File: src/rtl/pb_step_sequencer_pkg.sv
// Shared types and default timing for the push-button step sequencer.
// The defaults match the debouncer and program-counter blocks.
package pb_step_sequencer_pkg;

  typedef enum logic [1:0] {
    StIdle   = 2'd0,
    StHeld   = 2'd1,
    StRepeat = 2'd2
  } seq_state_e;

  localparam int unsigned DefHoldCycles   = 50_000_000;
  localparam int unsigned DefRepeatCycles = 10_000_000;
  localparam int unsigned DefMaxPending   = 7;

  // The timer width must hold max(hold, repeat) - 1, which is the largest value ever loaded.
  function automatic int unsigned timer_width(input int unsigned hold, input int unsigned rep);
    int unsigned longest;
    longest = (hold > rep) ? hold : rep;
    return (longest < 2) ? 1 : $clog2(longest);
  endfunction

endpackage

File: src/rtl/pb_step_sequencer_cycle_timer.sv
// Loadable down-counter with a zero flag. A load takes priority over a decrement,
// and the counter holds at zero instead of wrapping.
module pb_step_sequencer_cycle_timer #(
  parameter int unsigned Width = 4
) (
  input  logic             clk_i,
  input  logic             rst_i,
  input  logic             load_i,
  input  logic [Width-1:0] load_val_i,
  input  logic             dec_i,
  output logic             zero_o
);

  logic [Width-1:0] count_q, count_d;

  always_comb begin
    count_d = count_q;
    if (load_i) begin
      count_d = load_val_i;
    end else if (dec_i && (count_q != '0)) begin
      count_d = count_q - Width'(1);
    end
  end

  always_ff @(posedge clk_i) begin
    if (rst_i) begin
      count_q <= '0;
    end else begin
      count_q <= count_d;
    end
  end

  assign zero_o = (count_q == '0);

endmodule

File: src/rtl/pb_step_sequencer.sv
// Turns the debounced button level into program-counter step requests. A press gives one step,
// and a long hold auto-repeats. Steps queue in a saturating counter that is drained by step_ack.
module pb_step_sequencer
  import pb_step_sequencer_pkg::*;
#(
  parameter int unsigned HOLD_CYCLES   = DefHoldCycles,
  parameter int unsigned REPEAT_CYCLES = DefRepeatCycles,
  parameter int unsigned MAX_PENDING   = DefMaxPending,
  localparam int unsigned CW           = $clog2(MAX_PENDING + 1)
) (
  input  logic          clk,
  input  logic          rst,
  input  logic          PB_state,
  input  logic          step_ack,
  output logic          step_req,
  output logic [CW-1:0] pending,
  output logic          repeating,
  output logic          overflow
);

  localparam int unsigned TW = timer_width(HOLD_CYCLES, REPEAT_CYCLES);

  localparam logic [TW-1:0] HoldLoad   = TW'(HOLD_CYCLES - 1);
  localparam logic [TW-1:0] RepeatLoad = TW'(REPEAT_CYCLES - 1);
  localparam logic [CW-1:0] MaxPend    = CW'(MAX_PENDING);

  seq_state_e    state_q, state_d;
  logic          pb_q;
  logic          armed_q, armed_d;
  logic [CW-1:0] pending_q, pending_d;
  logic          overflow_q, overflow_d;

  logic          press;
  logic          step_evt;
  logic          ack;
  logic          tmr_load;
  logic [TW-1:0] tmr_val;
  logic          tmr_dec;
  logic          tmr_zero;

  pb_step_sequencer_cycle_timer #(
    .Width (TW)
  ) u_cycle_timer (
    .clk_i      (clk),
    .rst_i      (rst),
    .load_i     (tmr_load),
    .load_val_i (tmr_val),
    .dec_i      (tmr_dec),
    .zero_o     (tmr_zero)
  );

  // A level held through reset must be released once before it can count as a press.
  assign armed_d = armed_q | ~PB_state;
  assign press   = PB_state & ~pb_q & armed_q;

  always_comb begin
    state_d  = state_q;
    step_evt = 1'b0;
    tmr_load = 1'b0;
    tmr_val  = '0;
    tmr_dec  = 1'b0;
    unique case (state_q)
      StIdle: begin
        if (press) begin
          step_evt = 1'b1;
          tmr_load = 1'b1;
          tmr_val  = HoldLoad;
          state_d  = StHeld;
        end
      end
      StHeld: begin
        if (!PB_state) begin
          state_d = StIdle;
        end else if (tmr_zero) begin
          step_evt = 1'b1;
          tmr_load = 1'b1;
          tmr_val  = RepeatLoad;
          state_d  = StRepeat;
        end else begin
          tmr_dec = 1'b1;
        end
      end
      StRepeat: begin
        if (!PB_state) begin
          state_d = StIdle;
        end else if (tmr_zero) begin
          step_evt = 1'b1;
          tmr_load = 1'b1;
          tmr_val  = RepeatLoad;
        end else begin
          tmr_dec = 1'b1;
        end
      end
      default: state_d = StIdle;
    endcase
  end

  assign ack = step_ack & step_req;

  // A step that lands together with an accepted ack passes straight through, even when full.
  always_comb begin
    pending_d  = pending_q;
    overflow_d = overflow_q;
    if (step_evt && !ack) begin
      if (pending_q == MaxPend) begin
        overflow_d = 1'b1;
      end else begin
        pending_d = pending_q + CW'(1);
      end
    end else if (!step_evt && ack) begin
      pending_d = pending_q - CW'(1);
    end
  end

  always_ff @(posedge clk) begin
    if (rst) begin
      state_q    <= StIdle;
      pb_q       <= 1'b0;
      armed_q    <= 1'b0;
      pending_q  <= '0;
      overflow_q <= 1'b0;
    end else begin
      state_q    <= state_d;
      pb_q       <= PB_state;
      armed_q    <= armed_d;
      pending_q  <= pending_d;
      overflow_q <= overflow_d;
    end
  end

  assign step_req  = (pending_q != '0);
  assign pending   = pending_q;
  assign repeating = (state_q == StRepeat);
  assign overflow  = overflow_q;

endmodule
File: config.mk
export PLATFORM = asap7
export DESIGN_NAME = pb_step_sequencer
export DESIGN_NICKNAME = d
export VERILOG_FILES = /design/src/rtl/pb_step_sequencer_pkg.sv /design/src/rtl/pb_step_sequencer_cycle_timer.sv /design/src/rtl/pb_step_sequencer.sv
export SDC_FILE = /design/constraint.sdc
export NUM_CORES = 1
export LEC_CHECK = 0
export BUFFER_PORTS_ARGS = -buffer_cell BUFx2_ASAP7_75t_R
export CORE_MARGIN = 0.75
export CORE_UTILIZATION = 50
export CORNER = TC
export DETAILED_ROUTE_END_ITERATION = 10
export PLACE_DENSITY = 0.73
export SYNTH_ARGS = -nofsm -noshare
export SYNTH_HDL_FRONTEND = slang
export SYNTH_SLANG_ARGS = --single-unit
File: constraint.sdc
# times in ps, capacitances in fF
create_clock -name clk -period 635 [get_ports clk]
set_clock_uncertainty 15 [all_clocks]
set_input_delay 63.5 -clock clk [delete_from_list [all_inputs] [get_ports clk]]
set_output_delay 63.5 -clock clk [all_outputs]
set_load 2 [all_outputs]
Yosys cells after proc, flatten, opt, wreduce, memory -nomap -nowiden
Cells that the tools add are included.
{"block": "word_totals", "reg_bits": 34, "output_inout_bits": 6}
{"block": "op_classes", "add_sub_neg": 3, "n_eq_ne": 7, "mux": 21, "bitwise": 6, "n_reduce_logical": 15}
{"operator": "$mux 26", "count": 4}
{"operator": "$pmux 26 s2", "count": 1}
{"operator": "$logic_not 26->1", "count": 1}
{"operator": "$reduce_bool 26->1", "count": 1}
{"operator": "$sub 26x1->26 const B", "count": 1}
{"operator": "$mux 24", "count": 1}
{"operator": "$mux 3", "count": 3}
{"operator": "$mux 2", "count": 4}
{"operator": "$mux 1", "count": 6}
{"operator": "$ne 2x2->1 const B", "count": 3}
{"operator": "$pmux 2 s3", "count": 1}
{"operator": "$reduce_and 2->1", "count": 2}
{"operator": "$reduce_bool 2->1", "count": 2}
{"operator": "$add 3x1->3 const B", "count": 1}
{"operator": "$and 1x1->1", "count": 3}
{"operator": "$eq 3x3->1 const B", "count": 1}
{"operator": "$logic_and 1x1->1", "count": 3}
{"operator": "$ne 3x3->1 const B", "count": 1}
{"operator": "$reduce_and 3->1", "count": 1}
{"operator": "$reduce_bool 3->1", "count": 1}
{"operator": "$sub 3x1->3 const B", "count": 1}
{"operator": "$eq 2x1->1 const B", "count": 1}
{"operator": "$eq 2x2->1 const B", "count": 1}
{"operator": "$logic_not 1->1", "count": 2}
{"operator": "5 further kinds", "count": 6}

Longest topological paths before layout
Gate-level depths: netlist of run 1.
{"block": "depth", "word_depth": 9, "ltp_mapped": 7}

Cells and area by module
Synthesis of run 1 repeated with hierarchy kept, for this count alone.
{"block": "unflattened", "hier_cells": 288, "area_unflattened_um2": 35.313}
{"module": "pb_step_sequencer_cycle_timer", "instances": 1, "cells_per_inst": 231, "area_each_um2": 28.271, "seq_area_each_um2": 7.582}
{"module": "pb_step_sequencer", "instances": 1, "cells_per_inst": 57, "area_each_um2": 7.042, "seq_area_each_um2": 2.333}

Worst setup path after synthesis of run 1
OpenSTA, ideal clock, no wires.
{"block": "synth_timing", "kind": "register -> register", "from": "register u_cycle_timer.count_q[9]", "to": "register u_cycle_timer.count_q[15]", "arrival_ps": 277.7, "t_required_ps": 598.4, "slack_ps": 320.6, "path_stages_with_launch": 7, "cell_sequence": "DFFHQNx1 -> AND4x2 -> AND5x2 -> AND4x2 -> NOR2x2 -> BUFx4f -> AOI21x1"}
{"block": "synth_via", "elab_chain_len": 6}
{"element": "start: declaration", "line": "pb_step_sequencer_cycle_timer.sv:14", "rtl": "logic [Width-1:0] count_q, count_d;"}
{"element": "start signal: assignment", "line": "pb_step_sequencer_cycle_timer.sv:29", "rtl": "count_q <= count_d;"}
{"element": "parallel branches: the longest is 6 deep, another holds $sub 26x1->26"}
Several ways; the timed one is not identified. The select of a mux whose other input is x is not followed.
A chain may end at the register's enable or synchronous reset.

Final worst setup path of run 1
{"block": "layout_timing", "from": "register u_cycle_timer.count_q[1]", "to": "register pending_q[1], in the netlist pending[1]"}
{"block": "layout_via", "elab_chain_len": 8}
{"element": "$logic_not 26->1 (*)", "line": "pb_step_sequencer_cycle_timer.sv:33", "rtl": "assign zero_o = (count_q == '0);"}
{"element": "$mux 1 (*)", "line": "pb_step_sequencer.sv:74, pb_step_sequencer.sv:86"}
{"element": "$mux 1 (*)", "line": "pb_step_sequencer.sv:84", "rtl": "if (!PB_state) begin"}
{"element": "$pmux 1 s2 (*)", "line": "pb_step_sequencer.sv:62", "rtl": "unique case (state_q)"}
{"element": "$logic_not 1->1", "line": "pb_step_sequencer.sv:110", "rtl": "end else if (!step_evt && ack) begin"}
{"element": "$logic_and 1x1->1", "line": "pb_step_sequencer.sv:110"}
{"element": "$reduce_bool 2->1 (no line)"}
{"element": "$reduce_and 2->1 (no line)"}
{"element": "end signal: assignment", "line": "pb_step_sequencer.sv:126", "rtl": "pending_q <= pending_d;"}
{"element": "end: declaration", "line": "pb_step_sequencer.sv:30", "rtl": "logic [CW-1:0] pending_q, pending_d;"}
Every way passes the cells marked *; elsewhere a longest branch is shown, timed or not.

==> flow_summary_export.csv, run 1 <==
group,metric,value,unit
finish,nFillCells,279,
finish,diodes,0,
finish,fin_nets,206,
synth,synth_area,27.1,µm²
timing,hold_viol_final,0,
finish,drive_above_1_share,36.1,%
run,cap_violations,0,
global_route,first_global_vias,1586,
setup_path,crit_fanout,16,
power,ir_drop,1.12,mV
synth,syn_nets,197,
placement,port_buffers,9,
placement,placed_cells,249,
clock_network,clk_latency,50,ps
timing,max_clock_freq,2.65,GHz
finish,syn2layout_area_growth,8.03,%
power,p_sw_share,29.7,%
synth,async_flop_share,0,%
synth,synth_top_area_share,36.6,%
drt,drc,0,
drt,vias,1740,
global_route,grt_max_degree,21,
finish,instances_no_fill,256,
synth,yosysWarnings,1,
power,leakage,25.8,nW
timing,finalSetupTns,0,ps
synth,post-synth-top-count-cell,"DFFHQNx1",
drt,first_pass_iters,2,
setup_path,required,671,ps
synth,synthTopCellsByArea,"DFFHQNx1 (37%), AOI21x1 (8.2%), XOR2x2 (7.1%)",
placement,gp_congestion,0.565,
drt,drt_iter0_drc,23,
clock_network,cts_root_buffer,"BUFx2",
synth,synthTopCellsByCount,"DFFHQNx1 (34), AOI21x1 (19), OA21x2 (14), INVx1 (13)",
synth,syn_area_per_cell,0.140,µm²
timing,worstMarginPinSlew,122,ps
setup_path,worstPathArrival,413,ps
floorplanning,io_pins,10,
power,power.switching,0.0000433,W
setup_path,crit_path_cell_trace,"AND4x1, AND5x1, AND4x2, NOR2x2, OA211x2, OA21x2",
timing,timing.final.crit_period,377,ps
clock_network,cts_tree,"built",
finish,multiInputGateArea,16.0,µm²
setup_path,critPathCaptureType,"flip-flop",
setup_path,crit_type,"flip-flop to flip-flop",
timing,finalSetupViolCount,0,
clock_network,cts_buffers,5,
synth,yosys_register_bits,34,
power,p_seq_share,51.6,%
setup_path,path_delay_family,"simple AND/OR/NAND/NOR gates",
setup_path,start_kind,"flip-flop",
setup_path,critical_path.max_stage_delay,73,ps
drt,antenna_left,0,
timing,period_share,59.4,%
timing,slew_violations,0,
finish,final_core_util,54.6,%
clock_network,cts_num_sinks,34,
floorplanning,die_h,8.86,µm
setup_path,worst-path-buf-inv,0,
clock_network,cts-htree-levels,2,
timing,rsz0062_at_grt,"false",
power,p_int,0.000102,W
drt,viasPerCell,6.80,
floorplanning,die_area,78.4,µm²
floorplanning,die_x,8.86,µm
synth,seq_area_frac_synth,36.6,%
synth,synthDistinctLibCells,31,
floorplanning,placementRows,27,
power,finalPower,0.000146,W
clock_network,cts_max_path_buffers,2,
synth,synthFlopType,"DFFHQNx1",
global_route,grt_use_total,7.06,%
placement,place_hpwl,315,µm
clock_network,hold_buffers,0,
power,p_per_area,4980,mW/mm²
drt,wl_per_cell,1.65,µm
outcome,outcome,"complete, no violations",
global_route,grt_first_pass_wirelength,708,µm
synth,synth_area_leader_cell,"DFFHQNx1",
finish,ff_latch_area,9.91,µm²
floorplanning,start_util,50.5,%
setup_path,slowest_stage,"AND5x1",
clock_network,cts_setup_buffers,0,
worst_hold_path,hold_class,"primary input to flip-flop",
clock_network,cts_resized,0,
power,power_frac_comb,27.3,%
global_route,overflow,0,
synth,synthCells,193,
power,p_clk_share,21.0,%
timing,max_slew_margin,62.0,%
floorplanning,core_area,53.5,µm²
drt,wirelength,422,µm
clock_network,clk_pin_slew,29,ps
-- routing by layer --
layer / track usage [%] / wire [µm] / up-vias / share of wire (%)
M7: 0 / 0 / - / 0
M6: 0 / 0 / 0 / 0
M5: 1.44 / 8 / 0 / 1.9
M4: 2.49 / 30 / 16 / 7.1
M3: 14.1 / 207 / 84 / 49
M2: 16.1 / 176 / 933 / 42
M1: - / - / 707 / -
-- final timing paths --
kind | endpoint | startpoint | slack [ps] | cells after the start
max reg2reg | pending[1]$_SDFFE_PP0P_ | u_cycle_timer.count_q[1]$_SDFFE_PP0P_ | 258 | 6
max | pending[1]$_SDFFE_PP0P_ | u_cycle_timer.count_q[1]$_SDFFE_PP0P_ | 258 | 6
min | pb_q$_SDFF_PP0_ | PB_state | 27 | 2
min reg2reg | overflow$_SDFFE_PP0P_ | overflow$_SDFFE_PP0P_ | 39 | 1
-- sequential cells by signal (all words and copies together) (netlist names) --
| register | cells |
|---|---|
| pb_q | 1 |
| u_cycle_timer.count_q | 26 |
| armed_q | 1 |
| overflow | 1 |
| state_q | 2 |
| pending | 3 |
-- logic make-up (layout without fill, tap and decap cells) --
logic type             after synthesis  after routing  synth area share [%]
AND/OR/NAND/NOR                     72             72                  26.9
buffers and inverters               20             29                  4.20
XOR/XNOR                            21             21                  12.6
flip-flops                          34             34                  36.6
AO/OA/AOI/OAI                       46             46                  19.7
-- cell usage in the layout (no fill, tap or decap), types with 4 or more instances in the layout --
cell type  Yosys  layout
AND3x1        11      11
AOI21x1       19      19
XNOR2x2        7       7
BUFx2          5      16
INVx1         13      13
NAND2x1        8       8
AND4x1        10      10
XOR2x2        12      12
NOR2x1         6       6
DFFHQNx1      34      34
OA21x2        14      14
OR3x1          5       5
AND5x1        10      10
AO21x1         4       4
AND2x2        12      12
-- metrics by stage --
stage	hold slack, ps	setup WS [ps]	cell area, µm²
after floorplan	36.9	321	27.1
after global placement	38.2	262	28.7
after detailed placement	39.6	255	28.7
after CTS	25.1	257	29.2
after global routing	23.6	248	29.2
final	26.5	258	29.2
-- power by group through the flow --
stage / Sequential, W / Clock (W) / Combinational (W)
floorplan: 0.0000771 / 0 / 0.0000371
global placement: 0.0000777 / 0 / 0.0000392
detailed placement: 0.0000779 / 0 / 0.0000397
CTS: 0.0000751 / 0.0000311 / 0.0000398
global route: 0.0000756 / 0.0000328 / 0.0000416
finish: 0.0000752 / 0.0000306 / 0.0000398
-- cell type report --
type                    instances  share of cell area [%]
inverters                      13                    1.95
repair buffers                  9                    2.24
clock buffers                   7                    1.75
flip-flops and latches         34                    33.9
multi-input cells             139                    54.8
well taps                      54                    5.39
-- worst reg2reg max path, stage by stage (launching register included) --
cell and delay (ps):
DFFHQNx1 67, AND4x1 39, AND5x1 73, AND4x2 65, NOR2x2 47, OA211x2 48, OA21x2 24
Note: power is estimated with default switching activity, not from simulation.
==> run 2, diff against run 1 <==
--- a/config.mk
+++ b/config.mk
@@ -10,7 +10,7 @@
 export CORE_UTILIZATION = 50
 export CORNER = TC
 export DETAILED_ROUTE_END_ITERATION = 10
-export PLACE_DENSITY = 0.73
+export PLACE_DENSITY = 0.76
 export SYNTH_ARGS = -nofsm -noshare
 export SYNTH_HDL_FRONTEND = slang
 export SYNTH_SLANG_ARGS = --single-unit
==> constraint.sdc (replaced) <==
# times in ps, capacitances in fF
create_clock -name clk -period 340 [get_ports clk]
set_clock_uncertainty 15 [all_clocks]
set_input_delay 34 -clock clk [delete_from_list [all_inputs] [get_ports clk]]
set_output_delay 34 -clock clk [all_outputs]
set_load 2 [all_outputs]
==> run 2 against run 1 <==
Against the previous run: core utilization rose by 2.2 points; highest routed layer unchanged; critical path type unchanged; hold slack got worse by 14 ps; count of clock-buffer cells in the layout fell by 1.
==> flow_summary_export.csv, run 2 (same netlist as run 1, synthesis figures left out) <==
group,metric,value,unit
finish,syn2layout_area_growth,12.4,%
setup_path,crit_fanout,11,
worst_hold_path,hold_class,"primary input to flip-flop",
finish,drive_above_1_share,40.0,%
run,cap_violations,0,
drt,wirelength,433,µm
finish,fin_nets,220,
global_route,grt_first_pass_wirelength,723,µm
clock_network,cts_buffers,5,
clock_network,cts-htree-levels,2,
drt,first_pass_iters,3,
clock_network,cts_max_path_buffers,2,
floorplanning,io_pins,10,
power,power.switching,0.0000839,W
power,p_clk_share,20.7,%
placement,port_buffers,9,
timing,max_clock_freq,3.07,GHz
setup_path,start_kind,"flip-flop",
floorplanning,die_x,8.86,µm
global_route,first_global_vias,1651,
timing,finalSetupViolCount,0,
finish,largest-register,"u_cycle_timer.count_q",
drt,vias,1796,
setup_path,rr_worst_depth,6,
worst_hold_path,min_path_cells,2,
finish,stdcell_area,30.4,µm²
timing,timing.final.crit_period,325,ps
placement,place_area,29.9,µm²
timing,finalSetupTns,0,ps
global_route,m3_usage,14.7,%
outcome,outcome,"complete, no violations",
clock_network,clk_pin_slew,30,ps
global_route,m2_usage,16.6,%
drt,drc,0,
placement,placed_cells,262,
drt,antenna_left,0,
placement,place_hpwl,317,µm
timing,hold_viol_final,0,
timing,period_share,95.7,%
power,p_per_area,9240,mW/mm²
floorplanning,start_util,50.5,%
power,p_int,0.000197,W
setup_path,crit_type,"flip-flop to flip-flop",
setup_path,critPathCaptureType,"flip-flop",
timing,rsz0062_at_grt,"false",
finish,diodes,0,
floorplanning,die_h,8.86,µm
power,power_frac_comb,29.7,%
clock_network,cts_tree,"built",
clock_network,clk_latency,52,ps
clock_network,cts_root_buffer,"BUFx2",
global_route,grt_max_degree,21,
setup_path,required,361,ps
drt,wl_per_cell,1.61,µm
global_route,grt_use_m4,2.17,%
finish,instances_no_fill,269,
finish,largest_reg_flops,26,
power,finalPower,0.000281,W
global_route,overflow,0,
timing,slew_violations,0,
floorplanning,placementRows,27,
drt,drt_iter0_drc,33,
power,ir_drop,2.10,mV
placement,gp_congestion,0.570,
finish,layout_common_cells,"DFFHQNx1 (34), AOI21x1 (19), BUFx2 (15)",
power,leakage,28.0,nW
global_route,grt.busiest_layer,"M2",
finish,final_common_cell,"DFFHQNx1",
timing,max_slew_margin,61.2,%
global_route,grt_use_total,7.43,%
power,p_seq_share,49.6,%
finish,nFillCells,263,
drt,viasPerCell,6.68,
timing,worstMarginPinSlew,124,ps
floorplanning,core_area,53.5,µm²
clock_network,cts_num_sinks,34,
floorplanning,die_area,78.4,µm²
setup_path,worstPathArrival,346,ps
power,p_sw_share,29.9,%
[run 2: worst max-delay path: stages (launching register included)]
cell,delay (ps)
DFFHQNx1,66
AND4x1,37
AND5x1,51
AND4x2,53
NOR2x2,25
BUFx3,42
AOI21x1,17
[run 2: layout make-up]
type | instances | area, µm² | share of cell area (%)
multi-input cells | 139 | 16.0 | 52.6
clock buffers | 6 | 0.481 | 1.58
flip-flops and latches | 34 | 9.91 | 32.6
inverters | 13 | 0.569 | 1.87
well taps | 54 | 1.57 | 5.18
repair buffers | 23 | 1.87 | 6.14
[run 2: final timing paths]
| kind | from | to | slack [ps] |
|---|---|---|---|
| worst max register to register | u_cycle_timer.count_q[0]$_SDFFE_PP0P_ | u_cycle_timer.count_q[5]$_SDFFE_PP0P_ | 15 |
| worst max-delay path | u_cycle_timer.count_q[0]$_SDFFE_PP0P_ | u_cycle_timer.count_q[5]$_SDFFE_PP0P_ | 15 |
| worst min-delay path | rst | overflow$_SDFFE_PP0P_ | 12 |
| worst min register to register | overflow$_SDFFE_PP0P_ | overflow$_SDFFE_PP0P_ | 38 |
[run 2: power by group through the flow]
| stage | combinational, W | clock (W) | sequential (W) |
|---|---|---|---|
| after global placement | 0.0000824 | 0 | 0.000144 |
| after floorplan | 0.0000694 | 0 | 0.000144 |
| after detailed placement | 0.0000828 | 0 | 0.000145 |
| after global routing | 0.0000870 | 0.0000620 | 0.000140 |
| after CTS | 0.0000834 | 0.0000589 | 0.000139 |
| final | 0.0000834 | 0.0000581 | 0.000139 |
[run 2: metal layers]
metal	wire, µm	share of wire, %
M2	179	41
M3	217	50
M4	27	6.2
M5	8	1.8
M6	0	0
M7	0	0
[run 2: through the flow]
step / hold slack, ps / utilization [%] / setup slack, ps
floorplan: 27.3 / - / 25.6
global placement: 38.5 / 55.8 / 27.7
detailed placement: 38.7 / 55.8 / 22.7
CTS: 12.0 / 56.8 / 15.8
global route: 10.8 / 56.8 / 4.17
finish: 12.3 / 56.8 / 14.7
[run 2: repair_timing]
item,in CTS,in global routing
hold buffers,1,0
hold endpoints to repair,1,0
setup buffers,0,0
resized for setup,0,0
==> run 3, diff against run 2 <==
--- a/config.mk
+++ b/config.mk
@@ -6,11 +6,13 @@
 export NUM_CORES = 1
 export LEC_CHECK = 0
 export BUFFER_PORTS_ARGS = -buffer_cell BUFx2_ASAP7_75t_R
+export CELL_PAD_IN_SITES_DETAIL_PLACEMENT = 1
+export CELL_PAD_IN_SITES_GLOBAL_PLACEMENT = 1
 export CORE_MARGIN = 0.75
-export CORE_UTILIZATION = 50
+export CORE_UTILIZATION = 45
 export CORNER = TC
 export DETAILED_ROUTE_END_ITERATION = 10
-export PLACE_DENSITY = 0.76
+export PLACE_DENSITY = 0.82
 export SYNTH_ARGS = -nofsm -noshare
 export SYNTH_HDL_FRONTEND = slang
 export SYNTH_SLANG_ARGS = --single-unit
==> run 3 against run 2 <==
Against the previous run: total power shrank 0.71%; global-route usage is 0.47 points lower; final area decreased by 0.58%; die area increased by 9.2%; final cell count stayed put; via count grew 1.6%; critical path type unchanged; largest power group unchanged; highest routed layer unchanged.
==> flow_summary_export.csv, run 3 (same netlist as run 1, synthesis figures left out) <==
group,metric,value,unit
drt,viasPerCell,6.78,
power,leakage,27.5,nW
finish,instances_no_fill,269,
setup_path,worstPathArrival,345,ps
clock_network,cts_root_buffer,"BUFx2",
floorplanning,core_area,58.4,µm²
worst_hold_path,hold_class,"primary input to flip-flop",
timing,slew_violations,0,
global_route,first_global_vias,1754,
setup_path,crit_fanout,7,
timing,hold_viol_final,0,
drt,antenna_left,0,
clock_network,cts_max_path_buffers,2,
finish,layout_common_cells,"DFFHQNx1 (34), AOI21x1 (19), BUFx2 (17)",
timing,finalSetupTns,0,ps
drt,first_pass_iters,4,
global_route,grt_use_total,6.96,%
floorplanning,die_area,85.6,µm²
finish,diodes,0,
global_route,grt_max_degree,21,
power,ir_drop,2.24,mV
floorplanning,placementRows,28,
setup_path,critical_path.max_stage_delay,65,ps
timing,max_slew_margin,61.8,%
setup_path,crit_type,"flip-flop to flip-flop",
drt,m2_length,199,µm
clock_network,cts_resized,0,
outcome,outcome,"complete, no violations",
finish,syn2layout_area_growth,11.7,%
clock_network,clk_pin_slew,30,ps
timing,period_share,95.3,%
drt,drt_iter0_drc,20,
placement,place_hpwl,337,µm
drt,vias,1824,
finish,drive_above_1_share,39.4,%
setup_path,crit_path_cell_trace,"AND4x2, AND5x2, AND4x2, NOR2x2, BUFx3, AOI21x1",
run,cap_violations,0,
finish,largest_reg_flops,26,
placement,gp_congestion,0.535,
timing,finalSetupViolCount,0,
floorplanning,die_x,9.25,µm
placement,place_area,29.7,µm²
clock_network,hold_buffers,1,
drt,m4RoutedLength,24,µm
setup_path,critPathCaptureType,"flip-flop",
finish,nFillCells,381,
placement,placed_cells,261,
floorplanning,start_util,46.4,%
global_route,grt_first_pass_wirelength,779,µm
setup_path,required,361,ps
power,finalPower,0.000279,W
clock_network,cts_num_sinks,34,
floorplanning,die_h,9.25,µm
clock_network,clk_latency,51,ps
global_route,overflow,0,
drt,m3_length,222,µm
power,p_per_area,9230,mW/mm²
finish,fin_nets,217,
clock_network,cts_setup_buffers,0,
setup_path,start_kind,"flip-flop",
timing,max_clock_freq,3.09,GHz
timing,worstMarginPinSlew,122,ps
drt,wirelength,455,µm
setup_path,crit_top_cell,"AND4x2",
drt,drc,0,
drt,wl_per_cell,1.69,µm
finish,stdcell_area,30.2,µm²
clock_network,cts_tree,"built",
setup_path,slowest_stage,"DFFHQNx1",
timing,rsz0062_at_grt,"false",
clock_network,cts-htree-levels,2,
placement,port_buffers,9,
finish,largest-register,"u_cycle_timer.count_q",
clock_network,cts_buffers,5,
floorplanning,io_pins,10,
timing,timing.final.crit_period,324,ps
finish,final_common_cell,"DFFHQNx1",
==> run 3: cell types whose count changed in the layout (fill, tap and decap cells not counted) <==
| cell | delta |
|---|---|
| BUFx2 | +2 |
| BUFx3 | -3 |
| BUFx4f | -1 |
==> run 3: final cells by class <==
cell class	count	area, µm²	share of cell area [%]
inverter	13	0.569	1.88
timing repair buffer	20	1.60	5.30
tap	56	1.63	5.40
multi-input combinational	139	16.0	52.9
sequential	34	9.91	32.8
clock buffer	7	0.510	1.69
==> run 3: metal layers <==
metal	track usage, %	share of wire (%)	vias up
M1	-	-	728
M2	16.2	44	1018
M3	13.8	49	65
M4	2.22	5.3	13
M5	1.53	1.8	0
M6	0	0	0
M7	0	0	-
==> run 3: worst paths after layout <==
kind         slack (ps)                              startpoint  cells past startpoint                                      to
max                  16  u_cycle_timer.count_q[10]$_SDFFE_PP0P_                      6  u_cycle_timer.count_q[20]$_SDFFE_PP0P_
min                  13                                     rst                      2   u_cycle_timer.count_q[1]$_SDFFE_PP0P_
max reg2reg          16  u_cycle_timer.count_q[10]$_SDFFE_PP0P_                      6  u_cycle_timer.count_q[20]$_SDFFE_PP0P_
min reg2reg          40                   overflow$_SDFFE_PP0P_                      1                   overflow$_SDFFE_PP0P_
==> run 3: power breakdown <==
| part | switching, W | leakage, nW | internal (W) |
|---|---|---|---|
| clock network | 0.0000369 | 0.477 | 0.0000208 |
| logic | 0.0000368 | 19.5 | 0.0000448 |
| registers | 0.00000917 | 7.57 | 0.000131 |
| total | 0.0000829 | 27.5 | 0.000196 |
==> run 3: critical path: cells and delay by family (launching register included) <==
family / cells / cell delay [ps]
and+or+nand+nor: 4 / 174
DFF: 1 / 65
buffers and inverters: 1 / 37
AOI/OAI and AO/OA: 1 / 14
==> run 3: through the flow <==
| stage | setup WS, ps | hold WS (ps) | utilization, % |
|---|---|---|---|
| 3_5_place_dp | 19.1 | 39.6 | 50.8 |
| 6_report | 16.0 | 13.0 | 51.8 |
| 3_3_place_gp | 21.6 | 38.5 | 50.8 |
| 2_1_floorplan | 25.6 | 27.3 | - |
| 4_1_cts | 15.8 | 13.1 | 51.8 |
| 5_1_grt | 5.80 | 11.8 | 51.8 |
